`src/rtl/binary_quiz_game.sv`:
```
// Binary quiz game: shows a random 4-bit add/sub problem and grades the player's 5-bit answer.
// Keeps score over a fixed-length round and shows correct/wrong feedback.
module binary_quiz_game #(
    parameter logic [7:0] SEED            = 8'hA5,
    parameter int         FEEDBACK_CYCLES = 25_000_000,
    parameter int         NUM_QUESTIONS   = 10
) (
    input  logic        clk,
    input  logic        rst,
    input  logic [4:0]  btn_pulse,
    input  logic [15:0] sw,
    output logic [15:0] led,
    output logic [63:0] grid,
    output logic        check_ok,
    output logic [7:0]  score
);

    localparam logic [7:0]      SEED_EFF = (SEED == 8'h00) ? 8'h01 : SEED;
    localparam int              FB_W     = (FEEDBACK_CYCLES > 1) ? $clog2(FEEDBACK_CYCLES) : 1;
    localparam logic [FB_W-1:0] FB_LOAD  = FB_W'(FEEDBACK_CYCLES - 1);
    localparam logic [FB_W-1:0] FB_ONE   = FB_W'(1);
    localparam logic [3:0]      LAST_Q   = 4'(NUM_QUESTIONS - 1);
    localparam logic [3:0]      NQ4      = 4'(NUM_QUESTIONS);

    typedef enum logic [2:0] {
        ST_IDLE     = 3'd0,
        ST_LOAD     = 3'd1,
        ST_ASK      = 3'd2,
        ST_FEEDBACK = 3'd3,
        ST_DONE     = 3'd4
    } state_t;

    // Subtraction answer carries the borrow in bit 4 above the 4-bit difference.
    function automatic logic [4:0] expected_answer(input logic [3:0] a, input logic [3:0] b,
                                                   input logic is_sub);
        logic [3:0] diff;
        diff = a - b;
        if (is_sub) begin
            expected_answer = {(a < b), diff};
        end else begin
            expected_answer = {1'b0, a} + {1'b0, b};
        end
    endfunction

    state_t          state_r, state_s;
    logic [7:0]      lfsr_r, lfsr_s;
    logic [3:0]      op_a_r, op_a_s, op_b_r, op_b_s;
    logic            op_r, op_s;
    logic [3:0]      q_idx_r, q_idx_s;
    logic [7:0]      score_r, score_s;
    logic            check_ok_r, check_ok_s;
    logic [FB_W-1:0] fb_cnt_r, fb_cnt_s;
    logic            start_s, submit_s, correct_s;
    logic [15:0]     led_s;
    logic [63:0]     grid_s;
    logic            unused_s;

    assign start_s  = btn_pulse[1];
    assign submit_s = btn_pulse[0];
    assign unused_s = ^{btn_pulse[4:2], sw[15:11], sw[9:7], sw[1:0]};

    // Next-state and datapath: start pre-empts everything, including a same-cycle submit.
    always_comb begin
        state_s    = state_r;
        lfsr_s     = {lfsr_r[6:0], lfsr_r[7] ^ lfsr_r[5] ^ lfsr_r[4] ^ lfsr_r[3]};
        op_a_s     = op_a_r;
        op_b_s     = op_b_r;
        op_s       = op_r;
        q_idx_s    = q_idx_r;
        score_s    = score_r;
        check_ok_s = check_ok_r;
        fb_cnt_s   = fb_cnt_r;
        correct_s  = (sw[6:2] == expected_answer(op_a_r, op_b_r, op_r));
        if (start_s) begin
            state_s    = ST_LOAD;
            q_idx_s    = 4'd0;
            score_s    = 8'd0;
            check_ok_s = 1'b0;
            fb_cnt_s   = '0;
        end else begin
            case (state_r)
                ST_IDLE: begin
                    state_s = ST_IDLE;
                end
                ST_LOAD: begin
                    op_a_s  = lfsr_r[3:0];
                    op_b_s  = lfsr_r[7:4];
                    op_s    = sw[10];
                    state_s = ST_ASK;
                end
                ST_ASK: begin
                    if (submit_s) begin
                        check_ok_s = correct_s;
                        if (correct_s && (score_r != 8'hFF)) begin
                            score_s = score_r + 8'd1;
                        end else begin
                            score_s = score_r;
                        end
                        fb_cnt_s = FB_LOAD;
                        state_s  = ST_FEEDBACK;
                    end else begin
                        state_s = ST_ASK;
                    end
                end
                ST_FEEDBACK: begin
                    if (fb_cnt_r == '0) begin
                        if (q_idx_r == LAST_Q) begin
                            state_s = ST_DONE;
                        end else begin
                            q_idx_s = q_idx_r + 4'd1;
                            state_s = ST_LOAD;
                        end
                    end else begin
                        fb_cnt_s = fb_cnt_r - FB_ONE;
                    end
                end
                ST_DONE: begin
                    state_s = ST_DONE;
                end
                default: begin
                    state_s = ST_IDLE;
                end
            endcase
        end
    end

    // State and datapath registers.
    always_ff @(posedge clk or negedge rst) begin
        if (!rst) begin
            state_r    <= ST_IDLE;
            lfsr_r     <= SEED_EFF;
            op_a_r     <= 4'd0;
            op_b_r     <= 4'd0;
            op_r       <= 1'b0;
            q_idx_r    <= 4'd0;
            score_r    <= 8'd0;
            check_ok_r <= 1'b0;
            fb_cnt_r   <= '0;
        end else begin
            state_r    <= state_s;
            lfsr_r     <= lfsr_s;
            op_a_r     <= op_a_s;
            op_b_r     <= op_b_s;
            op_r       <= op_s;
            q_idx_r    <= q_idx_s;
            score_r    <= score_s;
            check_ok_r <= check_ok_s;
            fb_cnt_r   <= fb_cnt_s;
        end
    end

    // LED and grid decode from registered state; only the ASK answer row follows live switches.
    always_comb begin
        led_s  = 16'h0000;
        grid_s = 64'h0;
        case (state_r)
            ST_IDLE: begin
                led_s = 16'h0000;
            end
            ST_LOAD: begin
                led_s[12:0] = {q_idx_r, op_r, op_b_r, op_a_r};
            end
            ST_ASK: begin
                led_s[12:0]   = {q_idx_r, op_r, op_b_r, op_a_r};
                grid_s[3:0]   = op_a_r;
                grid_s[11:8]  = op_b_r;
                grid_s[16]    = op_r;
                grid_s[60:56] = sw[6:2];
            end
            ST_FEEDBACK: begin
                led_s[12:0] = {q_idx_r, op_r, op_b_r, op_a_r};
                led_s[13]   = check_ok_r;
                led_s[14]   = !check_ok_r;
                grid_s      = check_ok_r ? {64{1'b1}} : 64'hAA55_AA55_AA55_AA55;
            end
            ST_DONE: begin
                led_s[12:0]   = {q_idx_r, op_r, op_b_r, op_a_r};
                led_s[15]     = 1'b1;
                grid_s[7:0]   = score_r;
                grid_s[59:56] = NQ4;
            end
            default: begin
                led_s = 16'h0000;
            end
        endcase
    end

    assign led      = led_s;
    assign grid     = grid_s;
    assign check_ok = check_ok_r;
    assign score    = score_r;

endmodule

```
`config.mk`:
```
export PLATFORM = asap7
export DESIGN_NAME = binary_quiz_game
export DESIGN_NICKNAME = d
export VERILOG_FILES = /design/src/rtl/binary_quiz_game.sv
export SDC_FILE = /design/constraint.sdc
export NUM_CORES = 1
export LEC_CHECK = 0
export BUFFER_PORTS_ARGS = -buffer_cell BUFx2_ASAP7_75t_R
export CAP_MARGIN = 30
export CORE_ASPECT_RATIO = 1.2
export CORE_MARGIN = 1
export CORE_UTILIZATION = 44
export CORNER = TC
export CTS_BUF_LIST = BUFx8_ASAP7_75t_R
export CTS_CLUSTER_SIZE = 20
export DETAILED_ROUTE_END_ITERATION = 16
export PLACE_DENSITY_LB_ADDON = 0.15
export SKIP_CTS_REPAIR_TIMING = 1
export SYNTH_ARGS = -nofsm -noshare
export SYNTH_HDL_FRONTEND = slang
export SYNTH_SLANG_ARGS = --single-unit
```
`constraint.sdc`:
```
# times in ps, capacitances in fF
create_clock -name clk -period 780 [get_ports clk]
set_input_delay 117 -clock clk [delete_from_list [all_inputs] [get_ports clk]]
set_output_delay 117 -clock clk [all_outputs]
set_load 0.5 [all_outputs]
```
`asap7_excerpts/config.mk`:
```
# From asap7/config.mk (excerpt)
# The design's config.mk overrides what is set with ?=.
export DONT_USE_CELLS          = *x1p*_ASAP7* *xp*_ASAP7*
export DONT_USE_CELLS          += SDF* ICG*
export IO_PLACER_H             ?= M4
export IO_PLACER_V             ?= M5
export MIN_ROUTING_LAYER       ?= M2
export MIN_CLK_ROUTING_LAYER   ?= M4
export MAX_ROUTING_LAYER       ?= M7
```
`asap7_excerpts/tech.lef`:
```
# From asap7/lef/asap7_tech_1x_201209.lef (excerpt)
LAYER M1
  TYPE ROUTING ;
  DIRECTION VERTICAL ;
  PITCH 0.036 ;
  WIDTH 0.018 ;
END M1
LAYER M2
  TYPE ROUTING ;
  DIRECTION HORIZONTAL ;
  WIDTH 0.018 ;
  PITCH 0.045 0.036 ;
END M2
LAYER M3
  TYPE ROUTING ;
  DIRECTION VERTICAL ;
  PITCH 0.036 ;
  WIDTH 0.018 ;
END M3
LAYER M4
  TYPE ROUTING ;
  DIRECTION HORIZONTAL ;
  PITCH 0.048 ;
  WIDTH 0.024 ;
END M4
LAYER M5
  TYPE ROUTING ;
  DIRECTION VERTICAL ;
  PITCH 0.048 ;
  WIDTH 0.024 ;
END M5
LAYER M6
  TYPE ROUTING ;
  DIRECTION HORIZONTAL ;
  PITCH 0.064 ;
  WIDTH 0.032 ;
END M6
LAYER M7
  TYPE ROUTING ;
  DIRECTION VERTICAL ;
  PITCH 0.064 ;
  WIDTH 0.032 ;
  TYPE ROUTING ;
  DIRECTION VERTICAL ;
END M7
# From asap7/lef/asap7sc7p5t_28_R_1x_220121a.lef (excerpt)
SITE asap7sc7p5t
  CLASS CORE ;
  SIZE 0.054 BY 0.270 ;
END asap7sc7p5t
```
`asap7_excerpts/setRC.tcl`:
```
# From asap7/setRC.tcl (excerpt)
# kohm/um and fF/um, for estimates until the routed wires are extracted.
set_layer_rc -layer M2 -resistance 4.62311E-02 -capacitance 1.84542E-01
set_layer_rc -layer M3 -resistance 3.63251E-02 -capacitance 1.53955E-01
set_layer_rc -layer M4 -resistance 2.03083E-02 -capacitance 1.89434E-01
set_layer_rc -layer M5 -resistance 1.93005E-02 -capacitance 1.71593E-01
set_layer_rc -layer M6 -resistance 1.18619E-02 -capacitance 1.76146E-01
set_layer_rc -layer M7 -resistance 1.25311E-02 -capacitance 1.47030E-01
set_wire_rc -signal -resistance 3.23151E-02 -capacitance 1.73323E-01
set_wire_rc -clock -resistance 5.13971E-02 -capacitance 1.44549E-01
```
`asap7_excerpts/cells.lib`:
```
/* An excerpt, not the whole library; the values are those that the flow read. It holds, for a
   selection of cell families, the type with the most instances after synthesis of the first run. It
   also covers part of the worst setup path after layout of the first run. Delay tables are given
   for some arcs of that path. The other tables are samples, cut to their first index points. All
   files have the units and conditions of the first. Everything else is left out. */
/* asap7/lib/NLDM/asap7sc7p5t_INVBUF_RVT_TT_nldm_220122.lib.gz */
library (asap7sc7p5t_INVBUF_RVT_TT_nldm_211120) {
  delay_model : table_lookup;
  capacitive_load_unit (1,ff);
  leakage_power_unit : "1pW";
  time_unit : "1ps";
  voltage_unit : "1V";
  input_threshold_pct_fall : 50;
  input_threshold_pct_rise : 50;
  nom_temperature : 25;
  nom_voltage : 0.7;
  output_threshold_pct_fall : 50;
  output_threshold_pct_rise : 50;
  slew_lower_threshold_pct_fall : 10;
  slew_lower_threshold_pct_rise : 10;
  slew_upper_threshold_pct_fall : 90;
  slew_upper_threshold_pct_rise : 90;
  operating_conditions (PVT_0P7V_25C) {
    process : 1;
    temperature : 25;
    voltage : 0.7;
  }
  cell (BUFx2_ASAP7_75t_R) {
    area : 0.0729;
    leakage_power () {
      value : 136.426;
    }
    pin (Y) {
      direction : output;
      function : "A";
    }
    pin (A) {
      direction : input;
      capacitance : 0.534279;
      rise_capacitance : 0.534279;
      fall_capacitance : 0.53423;
    }
  }
  cell (INVx1_ASAP7_75t_R) {
    area : 0.04374;
    leakage_power () {
      value : 51.1588;
    }
    pin (Y) {
      direction : output;
      function : "!A";
    }
    pin (A) {
      direction : input;
      capacitance : 0.619928;
      rise_capacitance : 0.619928;
      fall_capacitance : 0.619647;
    }
  }
}
/* asap7/lib/NLDM/asap7sc7p5t_OA_RVT_TT_nldm_211120.lib.gz */
library (asap7sc7p5t_OA_RVT_TT_nldm_211120) {
  cell (OA21x2_ASAP7_75t_R) {
    area : 0.10206;
    leakage_power () {
      value : 177.822;
    }
    pin (Y) {
      direction : output;
      function : "(A1 * B) + (A2 * B)";
    }
    pin (A1) {
      direction : input;
      capacitance : 0.554684;
      rise_capacitance : 0.547145;
      fall_capacitance : 0.554684;
    }
    pin (A2) {
      direction : input;
      capacitance : 0.584891;
      rise_capacitance : 0.583924;
      fall_capacitance : 0.584891;
    }
    pin (B) {
      direction : input;
      capacitance : 0.572654;
      rise_capacitance : 0.572654;
      fall_capacitance : 0.565111;
    }
  }
}
/* asap7/lib/NLDM/asap7sc7p5t_SEQ_RVT_TT_nldm_220123.lib */
library (asap7sc7p5t_SEQ_RVT_TT_nldm_220123) {
  lu_table_template (delay_template_7x7) {
    variable_1 : input_net_transition;
    variable_2 : total_output_net_capacitance;
  }
  power_lut_template (passive_power_template_7x1) {
    variable_1 : input_transition_time;
  }
  cell (DFFASRHQNx1_ASAP7_75t_R) {
    area : 0.37908;
    leakage_power () {
      value : 288.555;
    }
    pin (QN) {
      direction : output;
      function : "IQN";
      timing () {
        related_pin : "CLK";
        timing_sense : non_unate;
        timing_type : rising_edge;
        cell_fall (delay_template_7x7) {
          index_1 ("5, 10, 20, 40, 80, 160, 320");
          index_2 ("0.72, 1.44, 2.88, 5.76, 11.52, 23.04, 46.08");
          values ( \
            "52.3163, 58.133, 67.2161, 80.6453, 102.26, 141.037, 216.121", \
            "54.0278, 59.8579, 68.9454, 82.3745, 103.994, 142.767, 217.848", \
            "57.3852, 63.2169, 72.3062, 85.7377, 107.359, 146.133, 221.215", \
            "63.0432, 68.8819, 77.9739, 91.4094, 113.046, 151.79, 226.828", \
            "71.2421, 77.1001, 86.1947, 99.6339, 121.274, 160.028, 235.072", \
            "82.509, 88.3227, 97.4044, 110.844, 132.466, 171.227, 246.26", \
            "97.6352, 103.419, 112.47, 125.896, 147.549, 186.348, 261.403" \
          );
        }
      }
    }
    pin (CLK) {
      direction : input;
      capacitance : 0.462899;
      rise_capacitance : 0.462899;
      fall_capacitance : 0.461096;
      internal_power () {
        when : "(!D * !RESETN * !SETN * !QN)";
        rise_power (passive_power_template_7x1) {
          index_1 ("5, 10");
          values ( \
            "0.267014, 0.264108" \
          );
        }
      }
    }
    pin (D) {
      direction : input;
      capacitance : 0.561679;
      rise_capacitance : 0.561679;
      fall_capacitance : 0.558755;
    }
    pin (RESETN) {
      direction : input;
      capacitance : 0.73979;
      rise_capacitance : 0.73979;
      fall_capacitance : 0.737324;
    }
    pin (SETN) {
      direction : input;
      capacitance : 1.07945;
      rise_capacitance : 1.07724;
      fall_capacitance : 1.07945;
    }
    ff (IQN,IQNN) {
      clear : "!SETN";
      clocked_on : "CLK";
      next_state : "!D";
      preset : "!RESETN";
    }
  }
}
/* asap7/lib/NLDM/asap7sc7p5t_SIMPLE_RVT_TT_nldm_211120.lib.gz */
library (asap7sc7p5t_SIMPLE_RVT_TT_nldm_211120) {
  lu_table_template (delay_template_7x7_x1) {
    variable_1 : input_net_transition;
    variable_2 : total_output_net_capacitance;
  }
  cell (AND2x2_ASAP7_75t_R) {
    area : 0.08748;
    pin (Y) {
      direction : output;
      function : "(A * B)";
      timing () {
        related_pin : "B";
        timing_sense : positive_unate;
        timing_type : combinational;
        cell_fall (delay_template_7x7_x1) {
          index_1 ("5, 10, 20, 40, 80, 160, 320");
          index_2 ("1.44, 2.88, 5.76, 11.52, 23.04, 46.08, 92.16");
          values ( \
            "19.0076, 22.1021, 27.4, 37.0981, 55.9564, 93.4625, 168.359", \
            "20.6979, 23.8095, 29.1045, 38.8141, 57.6798, 95.1968, 170.106", \
            "24.3725, 27.4639, 32.7735, 42.4365, 61.305, 98.8263, 173.737", \
            "30.8326, 34.0313, 39.3245, 49.0644, 67.8802, 105.382, 180.273", \
            "39.9316, 43.3393, 48.9381, 58.8166, 77.7734, 115.191, 190.062", \
            "52.7046, 56.5145, 62.5248, 72.6568, 91.5942, 129.17, 203.843", \
            "70.514, 74.9035, 81.5415, 92.181, 111.274, 148.692, 223.792" \
          );
        }
      }
    }
    pin (A) {
      direction : input;
      capacitance : 0.483326;
      rise_capacitance : 0.483326;
      fall_capacitance : 0.470103;
    }
    pin (B) {
      direction : input;
      capacitance : 0.526322;
      rise_capacitance : 0.526025;
      fall_capacitance : 0.526322;
    }
  }
  cell (NOR2x1_ASAP7_75t_R) {
    area : 0.08748;
    leakage_power () {
      value : 82.0628;
    }
    pin (Y) {
      direction : output;
      function : "(!A * !B)";
    }
    pin (A) {
      direction : input;
      capacitance : 1.00136;
      rise_capacitance : 0.963743;
      fall_capacitance : 1.00136;
    }
    pin (B) {
      direction : input;
      capacitance : 1.01718;
      rise_capacitance : 1.01718;
      fall_capacitance : 1.01471;
    }
  }
  cell (OR3x1_ASAP7_75t_R) {
    area : 0.08748;
    pin (Y) {
      direction : output;
      function : "(A) + (B) + (C)";
      timing () {
        related_pin : "A";
        timing_sense : positive_unate;
        timing_type : combinational;
        cell_rise (delay_template_7x7_x1) {
          index_1 ("5, 10, 20, 40, 80, 160, 320");
          index_2 ("0.72, 1.44, 2.88, 5.76, 11.52, 23.04, 46.08");
          values ( \
            "13.3047, 16.365, 22.1807, 33.5956, 56.3046, 101.675, 192.344", \
            "14.9804, 18.0349, 23.8598, 35.2833, 57.9969, 103.357, 194.047", \
            "17.8554, 20.9173, 26.7486, 38.197, 60.9365, 106.299, 196.993", \
            "21.6362, 24.7738, 30.6284, 42.1631, 64.8974, 110.296, 200.987", \
            "26.5362, 29.7214, 35.622, 47.1563, 70.0669, 115.451, 206.155", \
            "32.7495, 36.1018, 42.0518, 53.5009, 76.3459, 121.852, 212.85", \
            "39.4432, 43.2953, 49.5579, 60.8709, 83.8081, 128.835, 219.782" \
          );
        }
      }
    }
    pin (A) {
      direction : input;
      capacitance : 0.591509;
      rise_capacitance : 0.591509;
      fall_capacitance : 0.589412;
    }
    pin (B) {
      direction : input;
      capacitance : 0.553062;
      rise_capacitance : 0.541743;
      fall_capacitance : 0.553062;
    }
    pin (C) {
      direction : input;
      capacitance : 0.553348;
      rise_capacitance : 0.540973;
      fall_capacitance : 0.553348;
    }
  }
}
```
* Yosys cells after proc, flatten, opt, wreduce, memory -nomap -nowiden *
Index checks and enable logic that the tools add are counted.
W data, S select, Z words.

word-level totals
  output and inout bits = 89
  register bits = 58

operators by class
  bitwise operators = 4
  equal/unequal tests = 11
  reductions and logical operators = 15
  add/sub/neg operators = 5
  order comparisons = 1
  mux-type cells = 34

operators by type and width
  operator                 number
  $mux W25                 3
  $mux W63                 1
  $pmux W25 S2             1
  $mux W39                 1
  $mux W8                  4
  $logic_not A25 Y1        1
  $sub A25 B1 Y25 const B  1
  $pmux W4 S3              2
  $mux W4                  5
  $pmux W4 S2              2
  $mux W13                 1
  $mux W3                  4
  $pmux W3 S4              1
  $reduce_bool A2 Y1       5
  $ne A3 B3 Y1 const B     3
  $reduce_and A3 Y1        3
  $add A8 B1 Y8 const B    1
  $ne A8 B8 Y1 const B     1
  $eq A3 B2 Y1 const B     2
  $add A4 B4 Y5            1
  $eq A5 B5 Y1             1
  $mux W1                  5
  $mux W5                  1
  $add A4 B1 Y4 const B    1
  15 further kinds         19

* Longest topological paths before layout *
Gate-level depths: netlist of the first run.

  word-level depth = 8
  gate-level depth with buffers = 9
  mapped depth without buffers = 8

* Worst setup path after synthesis of the first run *
OpenSTA, ideal clock, no wires.

  kind = register to output
  start point = reg state_r[2]
  end point = out grid[14]
  required time = 663.0 ps
  arrival time = 271.6 ps
  cell stages (with the launch flop) = 7
  path slack = 391.4 ps
  buffers on the path = 2
  cells stage by stage = DFFASRHQNx1 -> BUFx2 -> INVx1 -> OR3x1 -> INVx2 -> AND2x2 -> BUFx2

on the way
  longest elaborated chain between the ends = 2

ends and longest elaborated chain
  what                    RTL line  RTL
  start, declared         45        state_t state_r, state_s;
  start signal, assigned  140       state_r <= state_s;
  $eq A3 B2 Y1            156       case (state_r)
  $mux W4                 156
  end, declared           13        output logic [63:0] grid,

No other way between the ends.

* Worst setup path after layout of the first run *
  start point = reg state_r[2]
  end point = out grid[5]

on the way
  longest elaborated chain between the ends = 2
  elaborated cells between the ends (all ways) = 3
  those cells by class = 2 x eq/ne; 1 x mux

ends and longest elaborated chain
  what                                          RTL line
  $eq A3 B3 Y1 or $eq A3 B2 Y1 (tied branches)  156
  $pmux W4 S2 (*)                               156

Mark *: on every way between the ends. The rest lies on a longest branch, timed or not.

* The excerpt's cells in the synthesized netlist of the first run *
instances and area
  cell type         number  area (sq um)
  DFFASRHQNx1       58      21.987
  BUFx2             55      4.010
  INVx1             40      1.750
  OA21x2            32      3.266
  NOR2x1            30      2.624
  AND2x2            16      1.400
  OR3x1             10      0.875
  other types (34)  204     24.247
  total             445     60.157

* Slew, load and delay along the final worst setup path of the first run *
Loads are pin plus wire capacitance. Wire resistance can move a delay away from a plain table lookup.

start of the path
  kind = register to output
  clock arrival at the launching flip-flop = 52.6 ps

arc by arc
  cell type    pins     edges       wire delay to the input (ps)  slew at the input (ps)  load (fF)  cell delay (ps)  arrival at the output (ps)
  DFFASRHQNx1  CLK->QN  rise->fall  0.0                           15.6                    5.09       81.0             133.6
  INVx1        A->Y     fall->rise  0.2                           54.6                    3.05       32.8             166.6
  OR3x1        A->Y     rise->rise  0.2                           39.5                    22.95      107.3            274.1
  INVx2        A->Y     rise->fall  0.8                           216.1                   1.22       21.6             296.5
  AND2x2       B->Y     fall->fall  0.0                           31.7                    18.71      54.3             350.8
  AO21x1       B->Y     fall->fall  6.5                           77.0                    0.63       34.2             391.6
  BUFx2        A->Y     fall->fall  0.0                           10.6                    0.71       18.8             410.5

at the end point
  arrival time = 410.5 ps
  required time = 663.0 ps
  path slack = 252.5 ps

==> results of run 1 <==
cell type report:
type                    instances  area share (%)
tie cells                      58            3.64
inverters                      41            2.59
well taps                      94            3.93
flip-flops and latches         58            31.5
repair buffers                100            10.5
multi-input cells             279            44.6
clock buffers                   9            2.26
clock inverters                 7           0.941
sequential cells by signal (all words and copies together) (netlist names):
register / cells
check_ok: 1
fb_cnt_r: 25
lfsr_r: 8
op_a_r: 4
op_b_r: 4
op_r: 1
q_idx_r: 4
score: 8
state_r: 3
per-stage QoR:
step | instance area, um2 | hold slack (ps) | instances | total power, mW
2_1_floorplan | 62.7 | 48.8 | 502 | 0.190
3_3_place_gp | 67.5 | 50.7 | 630 | 0.206
3_5_place_dp | 67.5 | 51.8 | 630 | 0.207
4_1_cts | 69.7 | 51.1 | 646 | 0.291
5_1_grt | 69.7 | 53.0 | 646 | 0.301
6_report | 69.7 | 50.4 | 646 | 0.290
worst reg2reg max path, delay by kind of cell (launching register included):
family / cells / stage delay, ps
and+or+nand+nor: 4 / 259
AOI/OAI and AO/OA: 1 / 17
buffers and inverters: 3 / 101
DFF: 1 / 79
placed cells by master (no fill, tap or decap), types with 3 or more instances in the layout:
master / netlist / routed
AO31x2_ASAP7_75t_R: 4 / 4
OA31x2_ASAP7_75t_R: 4 / 4
XNOR2x2_ASAP7_75t_R: 15 / 15
AND5x2_ASAP7_75t_R: 3 / 3
NOR2x1_ASAP7_75t_R: 30 / 30
OA211x2_ASAP7_75t_R: 5 / 5
INVx1_ASAP7_75t_R: 40 / 40
OA21x2_ASAP7_75t_R: 32 / 32
OAI22x1_ASAP7_75t_R: 15 / 15
AOI21x1_ASAP7_75t_R: 11 / 11
XOR2x2_ASAP7_75t_R: 4 / 4
AND2x2_ASAP7_75t_R: 16 / 16
OAI21x1_ASAP7_75t_R: 12 / 12
AND5x1_ASAP7_75t_R: 6 / 6
OR3x1_ASAP7_75t_R: 10 / 10
OR2x2_ASAP7_75t_R: 8 / 8
TIEHIx1_ASAP7_75t_R: 1 / 58
NAND2x1_ASAP7_75t_R: 19 / 19
INVx4_ASAP7_75t_R: 0 / 4
AO21x1_ASAP7_75t_R: 27 / 27
BUFx2_ASAP7_75t_R: 55 / 98
DFFASRHQNx1_ASAP7_75t_R: 58 / 58
BUFx8_ASAP7_75t_R: 0 / 9
AND3x1_ASAP7_75t_R: 23 / 23
INVx5_ASAP7_75t_R: 0 / 3
OR4x1_ASAP7_75t_R: 6 / 6
AND4x1_ASAP7_75t_R: 10 / 10
worst paths after layout:
kind                                 start            to  slack [ps]  depth (start not counted)
worst max-delay path            state_r[2]       grid[5]         252                          6
worst min-delay path             lfsr_r[0]     lfsr_r[1]          50                          1
worst max register to register  state_r[2]  fb_cnt_r[23]         308                          8
worst min register to register   lfsr_r[0]     lfsr_r[1]          50                          1
max in group asynchronous              rst     lfsr_r[5]         582                          2
min in group asynchronous              rst      score[7]         104                          2
metal layers:
metal,vias up,part of all wire [%]
M7,-,0
M6,0,0
M5,0,4.2
M4,58,8.0
M3,239,51
M2,2390,37
M1,1642,-
power by group through the flow:
stage | registers, mW | logic (mW) | clock network [mW]
after global placement | 0.0882 | 0.118 | 0
after CTS | 0.0870 | 0.119 | 0.0854
after global routing | 0.0880 | 0.124 | 0.0887
after floorplan | 0.0810 | 0.109 | 0
final | 0.0870 | 0.119 | 0.0847
after detailed placement | 0.0884 | 0.119 | 0
logic make-up (layout without fill, tap and decap cells):
group | after synthesis | count (layout) | synth area share (%)
other | 1 | 58 | 0.0727
flip-flops | 58 | 58 | 36.5
AND/OR/NAND/NOR | 137 | 137 | 22.2
AO/OA/AOI/OAI | 122 | 122 | 24.2
XOR/XNOR | 20 | 20 | 5.36
buffers and inverters | 107 | 157 | 11.7
==> metrics.txt, run 1 <==
outcome=completed; area of combinational cells with multiple inputs=31.1 um2; die outline height=14.8 um; worst slew pin tran=262 ps; GRT M4 Usage=roughly 1.9%; Max stage delay on crit path=about 110 ps; number of nets in the finished design=570; peak clock frequency supported by timing=around 1900 MHz; WL M2=458 um; count of final setup violators=0; number of top-level pins=~110; sequential power share=a little under a third; via count of the first global-routing pass=approximately 4k; pre-CTS setup slack=around 310 ps; post-synth design cell area=60.2 um2; FF+latch area=22.0 um2; number of synthesized register bits=between 50 and 60; clock tree sinks=between 50 and 60; start-to-end type of the worst setup path=flip-flop to output pin; wire length of the first global-routing pass=1940 um; largest fanout of any net on the critical path=31; remaining antenna violation count=0; Net Sw Frac=between 40 and 50%; hold violation total from the final report=0; worst relative slew slack=between 10% and 20%; CTS tree=done; total wirelength of the detailed-routed design=approximately 1200 um; largest net degree at the start of global routing=59; sequential area share after synthesis=around 37%; worst min-delay path category=flip-flop to flip-flop; number of buffers and inverters on the critical path=3; total power density per cell area=between 4000 and 5000 mW/mm2; clock latency of the later-clocked register in the worst-skew pair=about 55 ps; M2 Resource Use GR=between 15 and 20%; Top FF cell, synth=DFFASRHQNx1_ASAP7_75t_R; global route hottest layer=M3; Pre-antenna DRT Iters=3; Root Buffer=BUFx8_ASAP7_75t_R; switching pwr=approximately 0.12 mW; number of H-tree levels=3; type of destination of the critical path=output pin; minimum setup slack in the final design=around 250 ps; Max Root-Sink Buffers=2; CTS buffer count=9; Via-to-Cell Ratio=roughly 6.7; number of max-slew violations in the final report=0; global-route M3 utilization=between 10% and 20%; number of warnings issued by yosys=1; layout overhead on the synthesized area=15.9%; Final Core Density=approximately half; die area=roughly 190 um2; final worst clock skew=4.52 ps; list of most frequent post-synthesis cells=DFFASRHQNx1_ASAP7_75t_R (58), BUFx2_ASAP7_75t_R (55), INVx1_ASAP7_75t_R (40); Post-Synthesis Cells=around 450; Initial Utilization=between 40 and 50%; diodes inserted=0; area share of the leading cell type in the synthesized netlist=36.5%; detailed-placement wirelength estimate=908 um; Detailed Route Iter0 Violations=around 140; slowest stage cell, crit path=OR3x1_ASAP7_75t_R; min cycle time layout=528 ps; max_cap viols=0; data required time of the worst path=between 600 and 700 ps; ratio of final minimum period to clock period=about two thirds; standby leakage power=50.2 nW; biggest area contributors in the synthesized netlist=DFFASRHQNx1_ASAP7_75t_R (37%), BUFx2_ASAP7_75t_R (6.7%), OA21x2_ASAP7_75t_R (5.4%); average wire per cell in the routed design=1.91 um; Setup TNS Final=0 ps; clock-pin transition on the worst setup and hold timing paths=around 16 ps; total congestion overflow after global routing=0; share of cells above drive strength 1=around 39%; count leader, synth=DFFASRHQNx1_ASAP7_75t_R; M3 WL post-DR=between 600 and 700 um; M4 wirelength from detailed routing=a little under 100 um; post-synthesis cell type count=between 40 and 50; Avg Inst Size Synth=~0.14 um2; I/O Buffers=98; top cell type by total area after synthesis=DFFASRHQNx1_ASAP7_75t_R; fraction of registers with async set/reset=100%; VDD IR max=1.77 mV; Fill cells=roughly 750; width of the die=around 13 um; Placement Rows=47; Global Route Usage Sum=roughly 8.0%; cell chain of the critical path=INVx1 > OR3x1 > INVx2 > AND2x2 > AO21x1 > BUFx2; launching element type of the critical path=flip-flop; P_int=0.173 mW; Post-route DRC=0; cell class contributing the biggest share of worst-path delay=simple AND/OR/NAND/NOR gates; fraction of power consumed by the clock network=about 29%; placeable core area=about 130 um2; Routability Congestion=approximately 0.56; vias after detailed routing=around 4.3k; arrival time of the worst setup path=411 ps; Logic pwr share=40.9%; unrepaired setup endpoints after global routing=false
(Power assumes the default switching activity.)
==> run 2: changes to the inputs <==
Clock period 780 ps to 464 ps, I/O delays scaled along.
==> run 2 against run 1 <==
Against the previous run: hold slack worse by 6.5 ps; first-iteration DRC count down 41%; clock-buffer cell count up 2; core utilization up 0.26 points; register-to-register slack worse by 230 ps; wire length up 0.57%; largest cell class unchanged.
==> metrics.txt, run 2 (synthesis gave the netlist of run 1 again) <==
final worst clock skew=3.32 ps; worst min-delay path category=primary input to flip-flop; commonest cells after routing, fill and taps aside=BUFx2_ASAP7_75t_R (98), DFFASRHQNx1_ASAP7_75t_R (58), TIEHIx1_ASAP7_75t_R (58); FF+latch area=around 22 um2; largest reg by FF count=fb_cnt_r; number of H-tree levels=3; Pre-antenna DRT Iters=4; Global Route Usage Sum=a little over 8%; hold violation total from the final report=0; clock tree sinks=between 50 and 60; number of top-level pins=approximately 110; most common cell after layout, fill and taps aside=BUFx2_ASAP7_75t_R; Initial Utilization=between 40 and 50%; flip-flop count of the largest register after layout=25; clock-pin transition on the worst setup and hold timing paths=~15 ps; depth of the worst register-to-register path=8; width of the die=between 10 and 15 um; worst relative slew slack=a little under a third; diodes inserted=0; largest fanout of any net on the critical path=31; data required time of the worst path=roughly 390 ps; area of combinational cells with multiple inputs=31.1 um2; launching element type of the critical path=flip-flop; VDD IR max=2.73 mV; largest net degree at the start of global routing=between 40 and 50; minimum setup slack in the final design=slightly above 20 ps; hold-critical path depth=2; average wire per cell in the routed design=between 1.5 and 2 um; Final Core Density=around 52%; Placement Rows=47; number of max-slew violations in the final report=0; Post-route DRC=0; count of final setup violators=0; total congestion overflow after global routing=0; die outline height=about 15 um; die area=188 um2; Root Buffer=BUFx8_ASAP7_75t_R; share of cells above drive strength 1=~39%; unrepaired setup endpoints after global routing=false; type of destination of the critical path=output pin; Fill cells=around 760; via count of the first global-routing pass=between 4k and 5k; pre-CTS setup slack=around 78 ps; I/O Buffers=~100; Setup TNS Final=0 ps; remaining antenna violation count=0; vias after detailed routing=~4.3k; peak clock frequency supported by timing=roughly 2300 MHz; outcome=completed; CTS tree=done; final total power=~0.5 mW; Detailed Route Iter0 Violations=between 80 and 90; Max Root-Sink Buffers=2; detailed-placement wirelength estimate=around 940 um; Via-to-Cell Ratio=~6.7; standby leakage power=between 50 and 60 nW; cell chain of the critical path=INVx1 > OR3x1 > INVx2 > AND2x2 > AO21x1 > BUFx2; Routability Congestion=0.534; number of nets in the finished design=about 570; worst slew pin tran=approximately 220 ps; slowest stage cell, crit path=DFFASRHQNx1_ASAP7_75t_R; start-to-end type of the worst setup path=flip-flop to output pin; max_cap viols=0; total power density per cell area=just under 7000 mW/mm2; wire length of the first global-routing pass=1970 um; min cycle time layout=between 400 and 500 ps; arrival time of the worst setup path=around 370 ps; clock latency of the later-clocked register in the worst-skew pair=roughly 53 ps; ratio of final minimum period to clock period=a little over nine tenths; placeable core area=~130 um2; total wirelength of the detailed-routed design=between 1000 and 1500 um; Max stage delay on crit path=between 80 and 90 ps; layout overhead on the synthesized area=16.5%; CTS buffer count=9
run 2: report_power, final:
group          switching (mW)  total [mW]  internal, mW
Clock                  0.0592       0.143        0.0834
Sequential             0.0281       0.146         0.118
Combinational          0.0996       0.198        0.0983
run 2: worst max-delay path: cells and delay by family, from the launching register on:
| kind | cells | cell delay [ps] |
|---|---|---|
| simple gates | 2 | 112 |
| compound gates | 1 | 29 |
| flops | 1 | 82 |
| buf+inv | 3 | 94 |
run 2: final timing paths:
kind	startpoint	to	slack, ps
setup / recovery	state_r[2]	grid[7]	21
hold / removal	btn_pulse[1]	score[7]	44
setup reg to reg	fb_cnt_r[0]	fb_cnt_r[2]	80
hold reg to reg	lfsr_r[1]	lfsr_r[2]	48
max in group asynchronous	rst	fb_cnt_r[0]	289
min in group asynchronous	rst	score[7]	47
run 2: per-layer routing:
layer  vias up  part of all wire (%)  global-route usage, %  routed length [um]
M5           0                   3.7                   2.33                  46
M3         238                    51                   17.5                 640
M6           0                     0                      0                   0
M7           -                     0                      0                   0
M4          55                   7.8                   2.43                  97
M1        1648                     -                      -                   -
M2        2402                    37                   16.8                 459
run 2: cell type report:
class / count / share of cell area (%)
Tap cell: 94 / 3.91
Sequential cell: 58 / 31.4
Inverter: 41 / 2.58
Clock buffer: 11 / 2.75
Clock inverter: 5 / 0.478
Tie cell: 58 / 3.62
Multi-Input combinational cell: 279 / 44.4
Timing Repair Buffer: 103 / 10.9
run 2: stage by stage:
step | std cells | instance area [um2] | hold WS (ps)
2_1_floorplan | 502 | 62.7 | 42.9
3_3_place_gp | 633 | 67.8 | 50.4
3_5_place_dp | 633 | 67.8 | 50.7
4_1_cts | 649 | 70.1 | 43.8
5_1_grt | 649 | 70.1 | 43.7
6_report | 649 | 70.1 | 43.9
